==> src/rtl/data_mem_responder.sv <==
// Multi-cycle word data memory behind a request/acknowledge port.
// Each access waits WAIT_CYCLES before it commits. Misaligned accesses are flagged, not performed.
module data_mem_responder #(
    parameter int unsigned DEPTH_LOG2  = 5,
    parameter int unsigned WAIT_CYCLES = 2
) (
    input  logic        Clk,
    input  logic        Clr,
    input  logic        Req,
    input  logic        We,
    input  logic [31:0] Addr,
    input  logic [31:0] Wdata,
    output logic [31:0] Rdata,
    output logic        Ack,
    output logic        Err,
    output logic        Busy
);

    localparam int            Depth   = 1 << DEPTH_LOG2;
    localparam int            AddrW   = DEPTH_LOG2 + 2;
    localparam logic [3:0]    WaitCnt = 4'(WAIT_CYCLES);

    typedef enum logic [1:0] {StIdle, StAccess, StResp} state_e;

    state_e             state_q, state_d;
    logic [3:0]         cnt_q, cnt_d;
    logic [AddrW-1:0]   addr_q, addr_d;
    logic               we_q, we_d;
    logic [31:0]        wdata_q, wdata_d;
    logic [31:0]        rdata_q, rdata_d;
    logic               ack_q, ack_d;
    logic               err_q, err_d;
    logic [31:0]        mem_q [Depth];
    logic               mem_we;
    logic [DEPTH_LOG2-1:0] idx;
    logic               misaligned;

    // Only the word-index and byte-offset bits are kept; higher bits alias.
    assign idx        = addr_q[AddrW-1:2];
    assign misaligned = |addr_q[1:0];

    always_comb begin
        state_d = state_q;
        cnt_d   = cnt_q;
        addr_d  = addr_q;
        we_d    = we_q;
        wdata_d = wdata_q;
        rdata_d = rdata_q;
        ack_d   = ack_q;
        err_d   = err_q;
        mem_we  = 1'b0;
        case (state_q)
            StIdle: begin
                if (Req) begin
                    addr_d  = Addr[AddrW-1:0];
                    we_d    = We;
                    wdata_d = Wdata;
                    cnt_d   = WaitCnt;
                    state_d = StAccess;
                end
            end
            StAccess: begin
                if (cnt_q != 4'd0) begin
                    cnt_d = cnt_q - 4'd1;
                end else begin
                    ack_d   = 1'b1;
                    state_d = StResp;
                    if (misaligned) begin
                        rdata_d = '0;
                        err_d   = 1'b1;
                    end else if (we_q) begin
                        mem_we = 1'b1;
                    end else begin
                        rdata_d = mem_q[idx];
                    end
                end
            end
            StResp: begin
                ack_d   = 1'b0;
                err_d   = 1'b0;
                state_d = StIdle;
            end
            default: state_d = StIdle;
        endcase
    end

    always_ff @(posedge Clk) begin
        if (Clr) begin
            state_q <= StIdle;
            cnt_q   <= '0;
            addr_q  <= '0;
            we_q    <= 1'b0;
            wdata_q <= '0;
            rdata_q <= '0;
            ack_q   <= 1'b0;
            err_q   <= 1'b0;
            for (int i = 0; i < Depth; i++) begin
                mem_q[i] <= '0;
            end
        end else begin
            state_q <= state_d;
            cnt_q   <= cnt_d;
            addr_q  <= addr_d;
            we_q    <= we_d;
            wdata_q <= wdata_d;
            rdata_q <= rdata_d;
            ack_q   <= ack_d;
            err_q   <= err_d;
            if (mem_we) begin
                mem_q[idx] <= wdata_q;
            end
        end
    end

    assign Rdata = rdata_q;
    assign Ack   = ack_q;
    assign Err   = err_q;
    assign Busy  = Req & ~ack_q;

endmodule

==> config.mk <==
export PLATFORM = ihp-sg13g2
export DESIGN_NAME = data_mem_responder
export DESIGN_NICKNAME = d
export VERILOG_FILES = /design/src/rtl/data_mem_responder.sv
export SDC_FILE = /design/constraint.sdc
export NUM_CORES = 1
export LEC_CHECK = 0
export ABC_AREA = 0
export ABC_CLOCK_PERIOD_IN_PS = 1800
export BUFFER_PORTS_ARGS = -buffer_cell sg13g2_buf_2
export CAP_MARGIN = 40
export CORE_MARGIN = 20
export CORE_UTILIZATION = 55
export CTS_CLUSTER_SIZE = 5
export DETAILED_ROUTE_END_ITERATION = 10
export GPL_ROUTABILITY_DRIVEN = 0
export PLACE_DENSITY = 0.74
export SYNTH_ARGS = -nofsm -noshare
export SYNTH_HDL_FRONTEND = slang
export SYNTH_SLANG_ARGS = --single-unit
export TNS_END_PERCENT = 30
==> constraint.sdc <==
create_clock -name Clk -period 1.8 [get_ports Clk]
set_input_delay 0.18 -clock Clk [delete_from_list [all_inputs] [get_ports Clk]]
set_output_delay 0.18 -clock Clk [all_outputs]
set_load 0.01 [all_outputs]
==> ihp-sg13g2_excerpts/config.mk <==
# From ihp-sg13g2/config.mk (excerpt)
# The design's config.mk overrides what is set with ?=.
export DONT_USE_CELLS += \
sg13g2_lgcp_1 \
sg13g2_sighold \
sg13g2_slgcp_1 \
sg13g2_dfrbp_2
export CORE_MARGIN ?= 17.5
export PLACE_DENSITY ?= 0.65
export MIN_ROUTING_LAYER    ?= Metal2
export MAX_ROUTING_LAYER    ?= Metal5
==> ihp-sg13g2_excerpts/tech.lef <==
# From ihp-sg13g2/lef/sg13g2_tech.lef (excerpt)
LAYER Metal2
  TYPE ROUTING ;
  DIRECTION VERTICAL ;
  PITCH 0.48 ;
  WIDTH 0.20 ;
END Metal2
LAYER Metal3
  TYPE ROUTING ;
  DIRECTION HORIZONTAL ;
  PITCH 0.42 ;
  WIDTH 0.20 ;
END Metal3
LAYER Metal4
  TYPE ROUTING ;
  DIRECTION VERTICAL ;
  PITCH 0.48 ;
  WIDTH 0.20 ;
END Metal4
LAYER Metal5
  TYPE ROUTING ;
  DIRECTION HORIZONTAL ;
  PITCH 0.42 ;
  WIDTH 0.20 ;
END Metal5
# From ihp-sg13g2/lef/sg13g2_stdcell.lef (excerpt)
SITE CoreSite
  CLASS CORE ;
  SIZE 0.48 BY 3.78 ;
END CoreSite
==> ihp-sg13g2_excerpts/setRC.tcl <==
# From ihp-sg13g2/setRC.tcl (excerpt)
# kohm/um and pF/um, for estimates until the routed wires are extracted.
set_layer_rc -layer Metal2 -resistance 2.53519E-03 -capacitance 1.69121E-04
set_layer_rc -layer Metal3 -resistance 1.54329E-03 -capacitance 1.82832E-04
set_layer_rc -layer Metal4 -resistance 6.31424E-04 -capacitance 1.66454E-04
set_layer_rc -layer Metal5 -resistance 6.84051E-04 -capacitance 8.57431E-05
set_wire_rc -signal -resistance 2.07259E-03 -capacitance 1.73072E-04
set_wire_rc -clock -resistance 2.48603E-03 -capacitance 1.44812E-04
==> ihp-sg13g2_excerpts/cells.lib <==
/* An excerpt, not the whole library; the values are those that the flow read. Cells: for some kinds
   of gate, the type with the most instances after synthesis of the first run. Some cells of the
   worst setup path after synthesis of the first run are included. Some of that path's arcs have
   their delay table, in full. The other tables are samples, cut to their first index points. Other
   cells, attributes and tables are omitted. */
/* ihp-sg13g2/lib/sg13g2_stdcell_typ_1p20V_25C.lib */
library (sg13g2_stdcell_typ_1p20V_25C) {
  delay_model : table_lookup;
  capacitive_load_unit (1,pf);
  leakage_power_unit : "1pW";
  time_unit : "1ns";
  voltage_unit : "1V";
  nom_temperature : 25;
  nom_voltage : 1.2;
  operating_conditions (sg13g2_stdcell_typ_1p20V_25C) {
    process : 1;
    temperature : 25;
    voltage : 1.2;
  }
  lu_table_template (TIMING_DELAY_7x7ds1) {
    variable_1 : input_net_transition;
    variable_2 : total_output_net_capacitance;
  }
  power_lut_template (passive_POWER_7x1ds1) {
    variable_1 : input_transition_time;
  }
  cell (sg13g2_buf_1) {
    area : 7.2576;
    cell_leakage_power : 110.317;
    pin (X) {
      direction : "output";
      function : "A";
      max_capacitance : 0.3;
    }
    pin (A) {
      direction : "input";
      capacitance : 0.00226339;
    }
  }
  cell (sg13g2_buf_16) {
    area : 45.36;
    pin (X) {
      direction : "output";
      function : "A";
      max_capacitance : 4.8;
      timing () {
        related_pin : "A";
        timing_sense : positive_unate;
        timing_type : combinational;
        cell_rise (TIMING_DELAY_7x7ds1) {
          index_1 ("0.0186, 0.0966, 0.174, 0.3294, 0.6408, 1.263, 2.5074");
          index_2 ("0.001, 0.3744, 0.624, 1.0368, 1.728, 2.88, 4.8");
          values ( \
            "0.0559696, 0.129942, 0.174003, 0.246122, 0.366899, 0.567565, 0.901839", \
            "0.09361, 0.168776, 0.212744, 0.284899, 0.405533, 0.606663, 0.940961", \
            "0.118026, 0.195208, 0.238981, 0.311206, 0.431669, 0.632459, 0.966917", \
            "0.153532, 0.234971, 0.278392, 0.350112, 0.470125, 0.670778, 1.00496", \
            "0.20233, 0.294003, 0.336776, 0.408536, 0.527923, 0.72739, 1.06152", \
            "0.267844, 0.375442, 0.419163, 0.490642, 0.60992, 0.808407, 1.14129", \
            "0.357741, 0.487835, 0.534002, 0.609052, 0.728364, 0.926306, 1.25873" \
          );
        }
      }
    }
    pin (A) {
      direction : "input";
      capacitance : 0.0170499;
    }
  }
  cell (sg13g2_dfrbpq_1) {
    area : 48.9888;
    cell_leakage_power : 510.516;
    pin (Q) {
      direction : "output";
      function : "IQ";
      max_capacitance : 0.3;
      timing () {
        related_pin : "CLK";
        timing_sense : non_unate;
        timing_type : rising_edge;
        cell_fall (TIMING_DELAY_7x7ds1) {
          index_1 ("0.0186, 0.0966, 0.174, 0.3294, 0.6408, 1.263, 2.5074");
          index_2 ("0.001, 0.0234, 0.039, 0.0648, 0.108, 0.18, 0.3");
          values ( \
            "0.154285, 0.209118, 0.243731, 0.300859, 0.396453, 0.555453, 0.820278", \
            "0.191894, 0.246853, 0.281603, 0.338701, 0.434144, 0.593605, 0.857955", \
            "0.217177, 0.272107, 0.306819, 0.363899, 0.459339, 0.618299, 0.883161", \
            "0.253708, 0.308658, 0.343414, 0.400468, 0.495945, 0.654813, 0.919667", \
            "0.304544, 0.359502, 0.394272, 0.451322, 0.546755, 0.705678, 0.97054", \
            "0.373717, 0.428682, 0.463415, 0.520528, 0.615938, 0.774976, 1.03977", \
            "0.460282, 0.51517, 0.549932, 0.607023, 0.702482, 0.861511, 1.12629" \
          );
        }
      }
    }
    pin (CLK) {
      direction : "input";
      capacitance : 0.00276968;
      internal_power () {
        rise_power (passive_POWER_7x1ds1) {
          index_1 ("0.0186, 0.0966, 0.174");
          values ( \
            "0.0110468, 0.0106605, 0.0106869" \
          );
        }
      }
    }
    pin (D) {
      direction : "input";
      capacitance : 0.00141962;
    }
    pin (RESET_B) {
      direction : "input";
      capacitance : 0.00508666;
    }
    ff (IQ,IQN) {
      clear : "RESET_B'";
      clocked_on : "CLK";
      next_state : "D";
    }
  }
  cell (sg13g2_mux4_1) {
    area : 38.1024;
    cell_leakage_power : 464.975;
    pin (X) {
      direction : "output";
      function : "(A0*(!S0*!S1))+(A1*(S0*!S1))+(A2*(!S0*S1))+(A3*(S0*S1))";
      max_capacitance : 0.3;
    }
    pin (A0) {
      direction : "input";
      capacitance : 0.0027824;
    }
    pin (A1) {
      direction : "input";
      capacitance : 0.00275974;
    }
    pin (A2) {
      direction : "input";
      capacitance : 0.00278105;
    }
    pin (A3) {
      direction : "input";
      capacitance : 0.00284281;
    }
    pin (S0) {
      direction : "input";
      capacitance : 0.00824878;
    }
    pin (S1) {
      direction : "input";
      capacitance : 0.00501805;
    }
  }
  cell (sg13g2_nand2b_1) {
    area : 9.072;
    cell_leakage_power : 128.618;
    pin (Y) {
      direction : "output";
      function : "!(!A_N*B)";
      max_capacitance : 0.3;
    }
    pin (A_N) {
      direction : "input";
      capacitance : 0.00224218;
    }
    pin (B) {
      direction : "input";
      capacitance : 0.00302537;
    }
  }
  cell (sg13g2_nor2_2) {
    area : 10.8864;
    pin (Y) {
      direction : "output";
      function : "!(A+B)";
      max_capacitance : 0.3;
      timing () {
        related_pin : "A";
        timing_sense : negative_unate;
        timing_type : combinational;
        cell_rise (TIMING_DELAY_7x7ds1) {
          index_1 ("0.0186, 0.0966, 0.174, 0.3294, 0.6408, 1.263, 2.5074");
          index_2 ("0.001, 0.0234, 0.039, 0.0648, 0.108, 0.18, 0.3");
          values ( \
            "0.0393946, 0.106203, 0.15156, 0.226241, 0.351065, 0.55913, 0.905332", \
            "0.0627281, 0.136898, 0.183051, 0.258155, 0.383367, 0.591488, 0.938075", \
            "0.0745904, 0.16073, 0.209575, 0.286174, 0.411712, 0.620061, 0.966714", \
            "0.0886413, 0.198483, 0.254663, 0.338018, 0.468399, 0.678387, 1.02547", \
            "0.103554, 0.253653, 0.325128, 0.424193, 0.570256, 0.792368, 1.14477", \
            "0.12346, 0.326083, 0.422011, 0.551189, 0.728166, 0.984079, 1.36435", \
            "0.151259, 0.4223, 0.551574, 0.725507, 0.961217, 1.27751, 1.72753" \
          );
        }
      }
    }
    pin (A) {
      direction : "input";
      capacitance : 0.00580332;
    }
    pin (B) {
      direction : "input";
      capacitance : 0.00560432;
    }
  }
  cell (sg13g2_o21ai_1) {
    area : 9.072;
    cell_leakage_power : 126.64;
    pin (Y) {
      direction : "output";
      function : "!((A1+A2)*B1)";
      max_capacitance : 0.3;
    }
    pin (A1) {
      direction : "input";
      capacitance : 0.00337155;
    }
    pin (A2) {
      direction : "input";
      capacitance : 0.0033406;
    }
    pin (B1) {
      direction : "input";
      capacitance : 0.00320963;
    }
  }
}
# Yosys cells after proc, flatten, opt, wreduce, memory -nomap -nowiden

Memories as Yosys holds them, arrays and structs flattened. A register that Yosys moved wholly into a read port is not among the register bits.
Cells that the tools add are included.

Register bits after elaboration: 80
Bits in writable memories: 1,024
Input port bits: 68
Output and inout bits: 35
Logic and storage cells: 59
Memories kept: 1

Memory list:

| memory | words | bits a word | rd ports | clocked after memory_dff | wr ports | line | text |
|---|---|---|---|---|---|---|---|
| mem_q  | 32    | 32          | 1        | 1                        | 32       | 33   | `logic [31:0] mem_q [Depth];` |

$add $sub $neg: 1
Eq/ne operators: 7
Mux-type cells: 27
Bitwise operators: 3
Reduce and logical (&&, ||, !) cells: 12

Operator list:

| kind                                                                  | number |
|---|---|
| 32-bit two-way mux                                                    | 3 |
| 32-bit OR reduction                                                   | 1 |
| 5-bit two-way mux                                                     | 3 |
| 1-bit two-way mux                                                     | 13 |
| 3-bit AND reduction                                                   | 3 |
| 4-bit two-way mux                                                     | 2 |
| 2-bit != test, second input constant                                  | 4 |
| 4-bit case mux with 2 select lines                                    | 1 |
| 2-bit AND reduction                                                   | 3 |
| 2-bit two-way mux                                                     | 2 |
| 1-bit case mux with 2 select lines                                    | 2 |
| 2-bit case mux with 2 select lines                                    | 1 |
| 2-bit nonzero test                                                    | 2 |
| 4-bit nonzero test                                                    | 1 |
| 4-bit by 1-bit subtractor with 4-bit output, second input constant    | 1 |
| 2-bit by 1-bit equality test with 1-bit output, second input constant | 1 |
| 2-bit equality test, second input constant                            | 1 |
| 2-bit logical NOT                                                     | 1 |
| 2-bit by 1-bit != test with 1-bit output, second input constant       | 1 |
| 1-bit inverter                                                        | 2 |
| 2-bit OR reduction                                                    | 1 |
| 1-bit bitwise AND                                                     | 1 |

# Logic depth before layout (Yosys ltp)

Gate-level depths: netlist of the first run.

Depth in word-level cells: 9
Gate-level depth with buffers: 12
Gate-level depth less buffers: 6

# Least setup slack after synthesis of the first run

No wires, ideal clock.

Kind: register to register
From: reg cnt_q[0]
To: mem mem_q[10][21]
Library setup time: 127 ps
Arrival time: 1,265 ps
Required time: 1,673 ps
Path slack: 408 ps
Stages on the path, launching flop included: 13
Path buffers: 6
Period minus slack after synthesis: 1,392 ps
Cells stage by stage: dfrbpq_1 -> buf_8 -> nor4_2 -> and2_1 -> buf_8 -> buf_16 -> nand4_1 -> buf_4 -> nor2_2 -> buf_16 -> buf_16 -> nand2_2 -> o21ai_1

RTL lines:

| element                | line | text |
|---|---|---|
| from (decl)            | 26   | `logic [3:0] cnt_q, cnt_d;` |
| from (signal assigned) | 102  | `cnt_q <= cnt_d;` |
| to (decl)              | 33   |  |

# Cells and area after synthesis of the first run, for the excerpt's cell types

Cells by type:

| cell                          | number | total area (µm²) |
|---|---|---|
| dfrbpq_1                      | 1,109  | 54,328.6 |
| nand2b_1                      | 1,101  | 9,988.3 |
| o21ai_1                       | 1,082  | 9,815.9 |
| mux4_1                        | 231    | 8,801.7 |
| buf_1                         | 201    | 1,458.8 |
| buf_16                        | 75     | 3,402.0 |
| nor2_2                        | 17     | 185.1 |
| types not in the excerpt (26) | 1,946  | 21,643.4 |
| all cells                     | 5,762  | 109,623.7 |

# Slew, load and delay along the worst setup path after synthesis of the first run

No wires, ideal clock.

Kind: register to register
Launch clock arrival: 0.0000 ns

Arcs:

| cell     | arc      | edge in and out | slew at the input (ns) | fanout | load (pF) | arc delay (ns) | output arrival (ns) |
|---|---|---|---|---|---|---|---|
| dfrbpq_1 | CLK -> Q | rise -> fall    | 0.0000                 | 1      | 0.0084    | 0.1635         | 0.1635 |
| buf_8    | A -> X   | fall -> fall    | 0.0358                 | 5      | 0.0206    | 0.0781         | 0.2416 |
| nor4_2   | B -> Y   | fall -> rise    | 0.0239                 | 3      | 0.0086    | 0.1535         | 0.3951 |
| and2_1   | B -> X   | rise -> rise    | 0.1345                 | 1      | 0.0087    | 0.1363         | 0.5314 |
| buf_8    | A -> X   | rise -> rise    | 0.0507                 | 2      | 0.0204    | 0.0791         | 0.6104 |
| buf_16   | A -> X   | rise -> rise    | 0.0252                 | 10     | 0.0295    | 0.0648         | 0.6753 |
| nand4_1  | D -> Y   | rise -> fall    | 0.0216                 | 1      | 0.0036    | 0.1042         | 0.7795 |
| buf_4    | A -> X   | fall -> fall    | 0.0833                 | 8      | 0.0444    | 0.1240         | 0.9034 |
| nor2_2   | A -> Y   | fall -> rise    | 0.0495                 | 1      | 0.0173    | 0.0995         | 1.0029 |
| buf_16   | A -> X   | rise -> rise    | 0.0964                 | 10     | 0.0905    | 0.1115         | 1.1144 |
| buf_16   | A -> X   | rise -> rise    | 0.0393                 | 10     | 0.0595    | 0.0776         | 1.1920 |
| nand2_2  | B -> Y   | rise -> fall    | 0.0296                 | 1      | 0.0031    | 0.0416         | 1.2336 |
| o21ai_1  | B1 -> Y  | fall -> rise    | 0.0308                 | 1      | 0.0014    | 0.0314         | 1.2650 |

Arrival time: 1.2650 ns
Required time: 1.6733 ns
Path slack: 0.4083 ns

==> results of run 1 <==
-- routing by layer --
metal | vias to the layer above | share of wire | GRT usage | wire length (um)
Metal1 | 23200 | - | - | -
Metal4 | 8 | 0.047 | 0.00366 | 10800
Metal3 | 1286 | 0.41 | 0.186 | 96200
Metal5 | - | 0.00013 | 0 | 30
Metal2 | 21000 | 0.54 | 0.317 | 125000
-- sequential cells by signal (all words and copies together), names as in the netlist, named ones only --
signal and cells:
Rdata 32, wdata_q 32, mem_q 1024, we_q 1
Ack 1, state_q 2, cnt_q 4, Err 1
addr_q 7
-- metrics by stage --
step | setup slack [ps] | cells | setup TNS [ps] | power (mW)
after floorplan | 408 | 6870 | 0 | 36.3
after global placement | -10.8 | 7341 | -12.7 | 37.0
after detailed placement | -62.7 | 7345 | -959 | 37.0
after CTS | 1.53 | 7663 | 0 | 67.9
after global routing | -57.5 | 7686 | -2220 | 69.2
final | 61.4 | 7693 | 0 | 68.0
-- cell usage in the layout (no fill, tap or decap), drive strengths merged, types with 61 or more instances in the layout --
master,netlist,final
nand2b,1101,1101
buf,621,1396
tiehi,1,1109
mux4,231,231
dfrbpq,1109,1109
nand2,1174,1174
nor2,80,80
o21ai,1082,1082
a21oi,61,61
a22oi,62,62
-- path summary, 6_finish.rpt --
kind | start | to | slack, ps | depth (start not counted)
min | Clr | mem_q[8][27] | 180 | 5
max reg2reg | cnt_q[1] | mem_q[6][30] | 60 | 11
max | cnt_q[1] | mem_q[6][30] | 60 | 11
min reg2reg | Rdata[27] | Rdata[27] | 280 | 2
-- logic make-up (layout without fill, tap and decap cells) --
group / after synthesis / count (layout)
xor+xnor: 1 / 1
mux: 281 / 281
compound gates: 1219 / 1219
buf+inv: 634 / 1450
simple gates: 2517 / 2517
flops: 1109 / 1109
other cells: 1 / 1116
-- worst min-delay path, cell delays in order --
cell and delay [ps]:
buf_2 90, buf_8 100, buf_1 90, nand2b_1 80, o21ai_1 50
-- report_power, final --
group          switching (mW)  internal [mW]
combinational            1.66           1.61
clock                    9.08           22.0
sequential              0.145           33.5
-- what timing repair did --
| item | CTS | global route |
|---|---|---|
| hold endpoints to repair | 45 | 0 |
| resized for setup | 2 | 59 |
| setup endpoints to repair | 73 | 493 |
| hold buffers | 40 | 0 |
| setup buffers | 4 | 23 |
| pin swaps | 3 | 12 |
-- area by class of cell --
type | count | area, um^2 | share of cell area
tie | 1109 | 8050 | 0.0613
sequential | 1109 | 54300 | 0.414
clock inverter | 1 | 5.44 | 0.0000414
inverter | 13 | 70.8 | 0.000539
clock buffer | 273 | 12400 | 0.0943
timing repair buffer | 1163 | 12200 | 0.0930
antenna | 7 | 38.1 | 0.000290
multi-input combinational | 4018 | 44300 | 0.337
==> metrics, run 1 <==
synth unique cells=33; most numerous cell in the Yosys netlist=dfrbpq_1; Worst slew margin=0.826; DR vias/cell=5.92; Tapcell Cnt=0; filler cell count=8966; Min Hold Slack=176 ps; syn_area_per_cell=19.0 um^2; post-route DRC violation count=0; die area=237000 um^2; register area share after synthesis=0.496; router iterations before antenna repair=5; Hold Path Class=primary input to flip-flop; max-fanout violation count=2; largest family of logic cells by synthesized area=simple AND/OR/NAND/NOR gates; Fmax=575 MHz; Simple-Gate Fraction of Synth Area=0.212; CTS HTree Levels=5; first-pass GRT wire length=344000 um; Slowest cell on crit path=and2_2; vias in the first global route=45500; outcome=finished with violations; dpl hpwl=172000 um; gr usage total=0.124; Max clock buf depth=4; routed len/inst=30.2 um; Syn. warnings=1; Worst EP arrival=2040 ps; die width=486 um; largest net degree at the start of global routing=17; clock buffers created by TritonCTS=271; Main synth FF type=dfrbpq_1; kind of critical path=flip-flop to flip-flop; I/O pins=103; largest stage delay on the critical path=210 ps; RSZ-0062 raised after global routing=yes; CTS clk-pin slew, worst paths=20 ps; power density cells=518 nW/um^2; Final Cycle Share=0.966; initial core utilization=0.556; final hold vios=0; Yosys top cell by area=dfrbpq_1; Finish-stage setup viols=0; xor/xnor share of the synthesized area=0.000132; worst-path cell chain=nor4_2, and2_2, nand3_1, buf_4, nor3_2, buf_8, buf_8, buf_2, buf_2, nand2_1, o21ai_1; initial antenna violation count=1; post-layout util=0.666; grt ovf=0; Root Buffer=buf_16; number of routed nets with antenna violations=0; core region area=197000 um^2; count of pins over their slew limit=0; LEAKAGE=5100 nW; post-synthesis compound-gate area fraction=0.103; crit-path max FO=8; vias post-DR=45500; Area contributors post-synth=dfrbpq_1, nand2b_1, o21ai_1, mux4_1, nand2_2; netlist area before placement=110000 um^2; Final min period=1740 ps; top cell family by delay on the critical path=simple AND/OR/NAND/NOR gates; Rows=117; final WL=232000 um; IO buf count=77; Worst-Margin Slew=436 ps; die height=486 um; nets=7753; crit start category=flip-flop; Syn Inst Count=5762; clk_skew=38.8 ps; CP required=2100 ps; Clk Latency, worst-skew pair=450 ps; DRT iter0 DRCs=3054; fraction of layout cells with a size suffix above 1=0.192; design area=131000 um^2; post-synthesis mux area share=0.0886; failing checks=fanout limit; Area Overhead vs Synth=19.8%; Crit. End Element=flip-flop; Cell Area, Placed=118000 um^2; Max-cap violations=0; CTS sink cnt=1109; WP buf/inv=5; post-synthesis register bit count=1109; top cells by count, synth=dfrbpq_1, nand2b_1, o21ai_1; CTS tree=built; Max IR drop VDD=16.1 mV; share of Yosys cell area claimed by the top area cell type=0.496
Power figures use the tool's default switching activity.
==> inputs of run 2 (changes only) <==
REMOVE_ABC_BUFFERS = 1   (was default)
==> run 2 against run 1 <==
Against the previous run:
- the run still ends with fanout limit unresolved
- largest cell class unchanged
- worst setup slack improved by 16 ps
- flip-flop and latch count is the same
- sequential power is essentially flat
- via count fell by 0.95%
- die area unchanged
- non-clock buffer count is 30 lower
- sequential share of layout area up 0.20 points
- wire length fell by 0.98%
- first-iteration DRC count shrank 19%
==> metrics, run 2 (synthesized netlist as in run 1, its figures left out) <==
Tapcell Cnt=0; kind of critical path=flip-flop to flip-flop; post-route DRC violation count=0; nets=7723; commonest non-fill, non-tap cell in the layout=tiehi; vias in the first global route=45400; worst r2r path cells=8; final hold vios=0; worst slack, placed=-34.2 ps; die width=486 um; failing checks=fanout limit; IO buf count=77; DR vias/cell=5.89; crit path launch=cnt_q[0]; RSZ-0062 raised after global routing=no; Int Power=57.1 mW; post-layout util=0.663; number of flip-flops in the largest register=1024; Clk Latency, worst-skew pair=430 ps; CTS HTree Levels=5; LEAKAGE=5110 nW; most frequent cells in the layout=tiehi, dfrbpq_1, nand2b_1, o21ai_1, nand2_2; crit start category=flip-flop; Final Cycle Share=0.957; clock buffers created by TritonCTS=271; initial core utilization=0.556; vias post-DR=45100; outcome=finished with violations; Hold Crit Endpoint=addr_q[0]; die area=237000 um^2; die height=486 um; max-fanout violation count=1; number of routed nets with antenna violations=0; fraction of layout cells with a size suffix above 1=0.194; register share of total power=0.495; dpl cells=7333; CP required=2080 ps; I/O pins=103; Root Buffer=buf_16; power density cells=520 nW/um^2; routed len/inst=30.0 um; Most flops, register=mem_q; CTS tree=built; antenna fix cells=0; Hold Path Class=primary input to flip-flop; crit-path max FO=6; dpl hpwl=170000 um; Max-cap violations=0; Non-Filler Instances=7656; DRT iter0 DRCs=2476; router iterations before antenna repair=5; Final min period=1720 ps; CTS clk-pin slew, worst paths=20 ps; Worst EP arrival=2010 ps; Rows=117; Max IR drop VDD=15.4 mV; largest net degree at the start of global routing=17; Net Sw Frac=0.159; Max clock buf depth=4; Finish-stage setup viols=0; grt ovf=0; hold_sp=Req; first-pass GRT wire length=342000 um; Min-Delay Path Depth=5; clk_skew=10.7 ps; gr usage total=0.123; setup_tns=0 ps; Crit Reg-Reg Startpoint=cnt_q[0]; reg2reg end=Rdata[19]; Crit. End Element=flip-flop; combinational share of power=0.049; Worst slew margin=0.859; Worst-Margin Slew=354 ps; Area Overhead vs Synth=19.3%; filler cell count=9084; count of pins over their slew limit=0; final WL=230000 um; R2R setup slack=80 ps; Final Total Pwr=68.0 mW; post-route setup slack=77.1 ps; Fmax=580 MHz; core region area=197000 um^2; Psw=10.8 mW; CTS sink cnt=1109; initial antenna violation count=0; Clock Power Share=0.457
-- run 2: final cells by class --
class | instances | area, um^2 | share of cell area
tie cells | 1109 | 8050 | 0.0616
clock buffers | 273 | 12400 | 0.0947
clock inverters | 1 | 5.44 | 0.0000416
inverters | 13 | 70.8 | 0.000541
flip-flops and latches | 1109 | 54300 | 0.416
repair buffers | 1133 | 11700 | 0.0891
multi-input cells | 4018 | 44300 | 0.339
-- run 2: power groups by stage --
stage	combinational [mW]	clock (mW)	sequential, mW
detailed placement	3.17	0	33.9
global placement	3.15	0	33.9
finish	3.30	31.0	33.6
CTS	3.23	31.0	33.6
global route	3.52	32.1	33.6
floorplan	2.90	0	34.3
-- run 2: worst max-delay path by stage --
stage	to	slack, ps	cells past startpoint
5_1_grt	mem_q[22][3]	3	10
3_5_place_dp	mem_q[6][2]	-30	9
3_3_place_gp	Rdata[28]	-10	7
2_1_floorplan	Rdata[6]	-7220	5
6_report	Rdata[19]	80	8
4_1_cts	mem_q[5][27]	20	9
-- run 2: through the flow --
step           hold slack [ps]  cell area (um^2)
2_1_floorplan              233            107000
3_3_place_gp               274            118000
3_5_place_dp               282            118000
4_1_cts                   99.2            131000
5_1_grt                    120            131000
6_report                   184            131000
-- run 2: routing by layer --
layer | global-route usage | routed length, um | vias to the layer above | part of all wire
Metal1 | - | - | 23100 | -
Metal2 | 0.304 | 121000 | 20700 | 0.53
Metal3 | 0.193 | 99100 | 1250 | 0.43
Metal4 | 0.00405 | 9230 | 19 | 0.040
Metal5 | 0 | 147 | - | 0.00064
-- run 2: worst max-delay path: stages, from the launching register on --
cell,delay (ps)
dfrbpq_1,210
nor4_2,180
and2_2,200
buf_1,200
nand3_1,190
buf_1,160
nor3_1,180
nand3_1,150
o21ai_1,110
-- run 2: repair_timing --
action                     CTS  global route
setup endpoints to repair   14           232
gates resized for setup      2             8
setup buffers                2             7
pin swaps                    1             8
hold buffers                40             0
hold endpoints to repair    45             0
==> inputs of run 3 (changes only) <==
ABC_CLOCK_PERIOD_IN_PS = 1730   (was 1800)
clock period = 1.73 ns   (was 1.8 ns; I/O delays follow)
==> run 3 against run 2 <==
Against the previous run:
- the flow still finishes with violations (fanout limit)
- die area is the same
- first-iteration DRC count grew 6.3%
- worst setup slack lost 24 ps
- global-route usage grew 0.077 points
- final area grew 0.47%
- fmax grew 2.8%
- critical path depth grew 3
- critical path type unchanged
- highest routed layer unchanged
==> metrics, run 3 (synthesized netlist as in run 1, its figures left out) <==
outcome=finished with violations; failing checks=fanout limit; Final Total Pwr=70.8 mW; Global Route Metal2 Usage=0.310; max-fanout violation count=1; power density cells=539 nW/um^2; Max clock buf depth=4; Crit Reg-Reg Startpoint=cnt_q[1]; dpl hpwl=171000 um; nets=7726; CTS HTree Levels=5; clock buffers created by TritonCTS=271; RSZ-0062 raised after global routing=yes; final WL=232000 um; CTS sink cnt=1109; vias in the first global route=45500; Tapcell Cnt=0; filler cell count=8984; Worst slew margin=0.760; global route hottest layer=Metal2; DRT iter0 DRCs=2633; router iterations before antenna repair=5; Metal4 GRT Util=0.00471; CP required=2020 ps; number of routed nets with antenna violations=0; Rows=117; post-route DRC violation count=0; Finish-stage setup viols=0; final hold vios=0; Final Cycle Share=0.969; Fmax=596 MHz; die height=486 um; DR vias/cell=5.89; Root Buffer=buf_16; crit path launch=cnt_q[1]; IO buf count=77; initial core utilization=0.556; CTS clk-pin slew, worst paths=20 ps; number of flip-flops in the largest register=1024; Worst-Margin Slew=602 ps; R2R setup slack=50 ps; gr usage total=0.123; Max-cap violations=0; post-layout util=0.666; commonest non-fill, non-tap cell in the layout=tiehi; count of pins over their slew limit=0; vias post-DR=45100; antenna fix cells=0; Clk Latency, worst-skew pair=430 ps; CTS tree=built; crit-path max FO=8; worst r2r path cells=11; end of the critical path=mem_q[3][20]; fraction of layout cells with a size suffix above 1=0.194; crit start category=flip-flop; core region area=197000 um^2; grt ovf=0; first-pass GRT wire length=343000 um; Hold Path Class=primary input to flip-flop; LEAKAGE=5100 nW; largest net degree at the start of global routing=17; reg2reg end=mem_q[3][20]; Max IR drop VDD=24.6 mV; Most flops, register=mem_q; Area Overhead vs Synth=19.8%; die width=486 um; die area=237000 um^2; routed len/inst=30.3 um; Metal3 Usage GRT=0.190; Worst EP arrival=1970 ps; Final min period=1680 ps; most frequent cells in the layout=tiehi, dfrbpq_1, nand2b_1, o21ai_1, nand2_2; initial antenna violation count=1; clk_skew=12.2 ps; Crit. End Element=flip-flop; kind of critical path=flip-flop to flip-flop; I/O pins=103
## run 3: worst min-delay path by stage
| stage | start | to | slack, ps | cells past startpoint |
|---|---|---|---|---|
| 5_1_grt | Req | wdata_q[13] | 100 | 5 |
| 6_report | Req | wdata_q[13] | 160 | 5 |
| 3_3_place_gp | Rdata[27] | Rdata[27] | 270 | 2 |
| 2_1_floorplan | Clr | Err | 230 | 1 |
| 3_5_place_dp | Rdata[27] | Rdata[27] | 280 | 2 |
| 4_1_cts | Req | wdata_q[13] | 110 | 5 |
## run 3: power by group
group	switching, mW	total [mW]	internal, mW
Combinational	1.73	3.43	1.70
Clock	9.48	32.3	22.9
Sequential	0.111	35.0	34.9
## run 3: final cells by class
cell class	count	area [um^2]	area share
Tie cell	1109	8050	0.0613
Inverter	13	70.8	0.000539
Clock inverter	1	5.44	0.0000414
Clock buffer	273	12400	0.0943
Sequential cell	1109	54300	0.414
Multi-Input combinational cell	4018	44300	0.337
Timing Repair Buffer	1136	12300	0.0933
## run 3: metal layers
layer / wire, um / share of wire
Metal4: 10300 / 0.045
Metal2: 123000 / 0.53
Metal5: 155 / 0.00067
Metal3: 98000 / 0.42
## run 3: critical path, cell delays in order (launching register included)
cell and delay (ps):
dfrbpq_1 200, nor4_2 170, and2_2 190, nand3_1 130
buf_8 130, buf_1 80, nor3_2 130, buf_4 170
buf_8 100, buf_4 120, nand2_1 70, o21ai_1 50
## run 3: stage by stage
| stage | area (um^2) | setup WS [ps] | cells | hold WS [ps] | setup TNS [ps] |
|---|---|---|---|---|---|
| floorplan | 107000 | -7290 | 6249 | 226 | -1058550 |
| global placement | 118000 | -96.7 | 7326 | 273 | -2950 |
| detailed placement | 118000 | -196 | 7327 | 281 | -5860 |
| CTS | 131000 | -0.439 | 7646 | 109 | -0.439 |
| global route | 131000 | -23.8 | 7659 | 99.3 | -192 |
| finish | 131000 | 53.4 | 7659 | 165 | 0 |
## run 3: timing repair
action                                 4_1_cts  5_1_grt
pin swaps                                    3       10
setup endpoints to repair                   56      288
endpoints found under the hold margin       45        0
hold buffers                                40        0
gates resized for setup                      3       37
setup buffers                                5       13
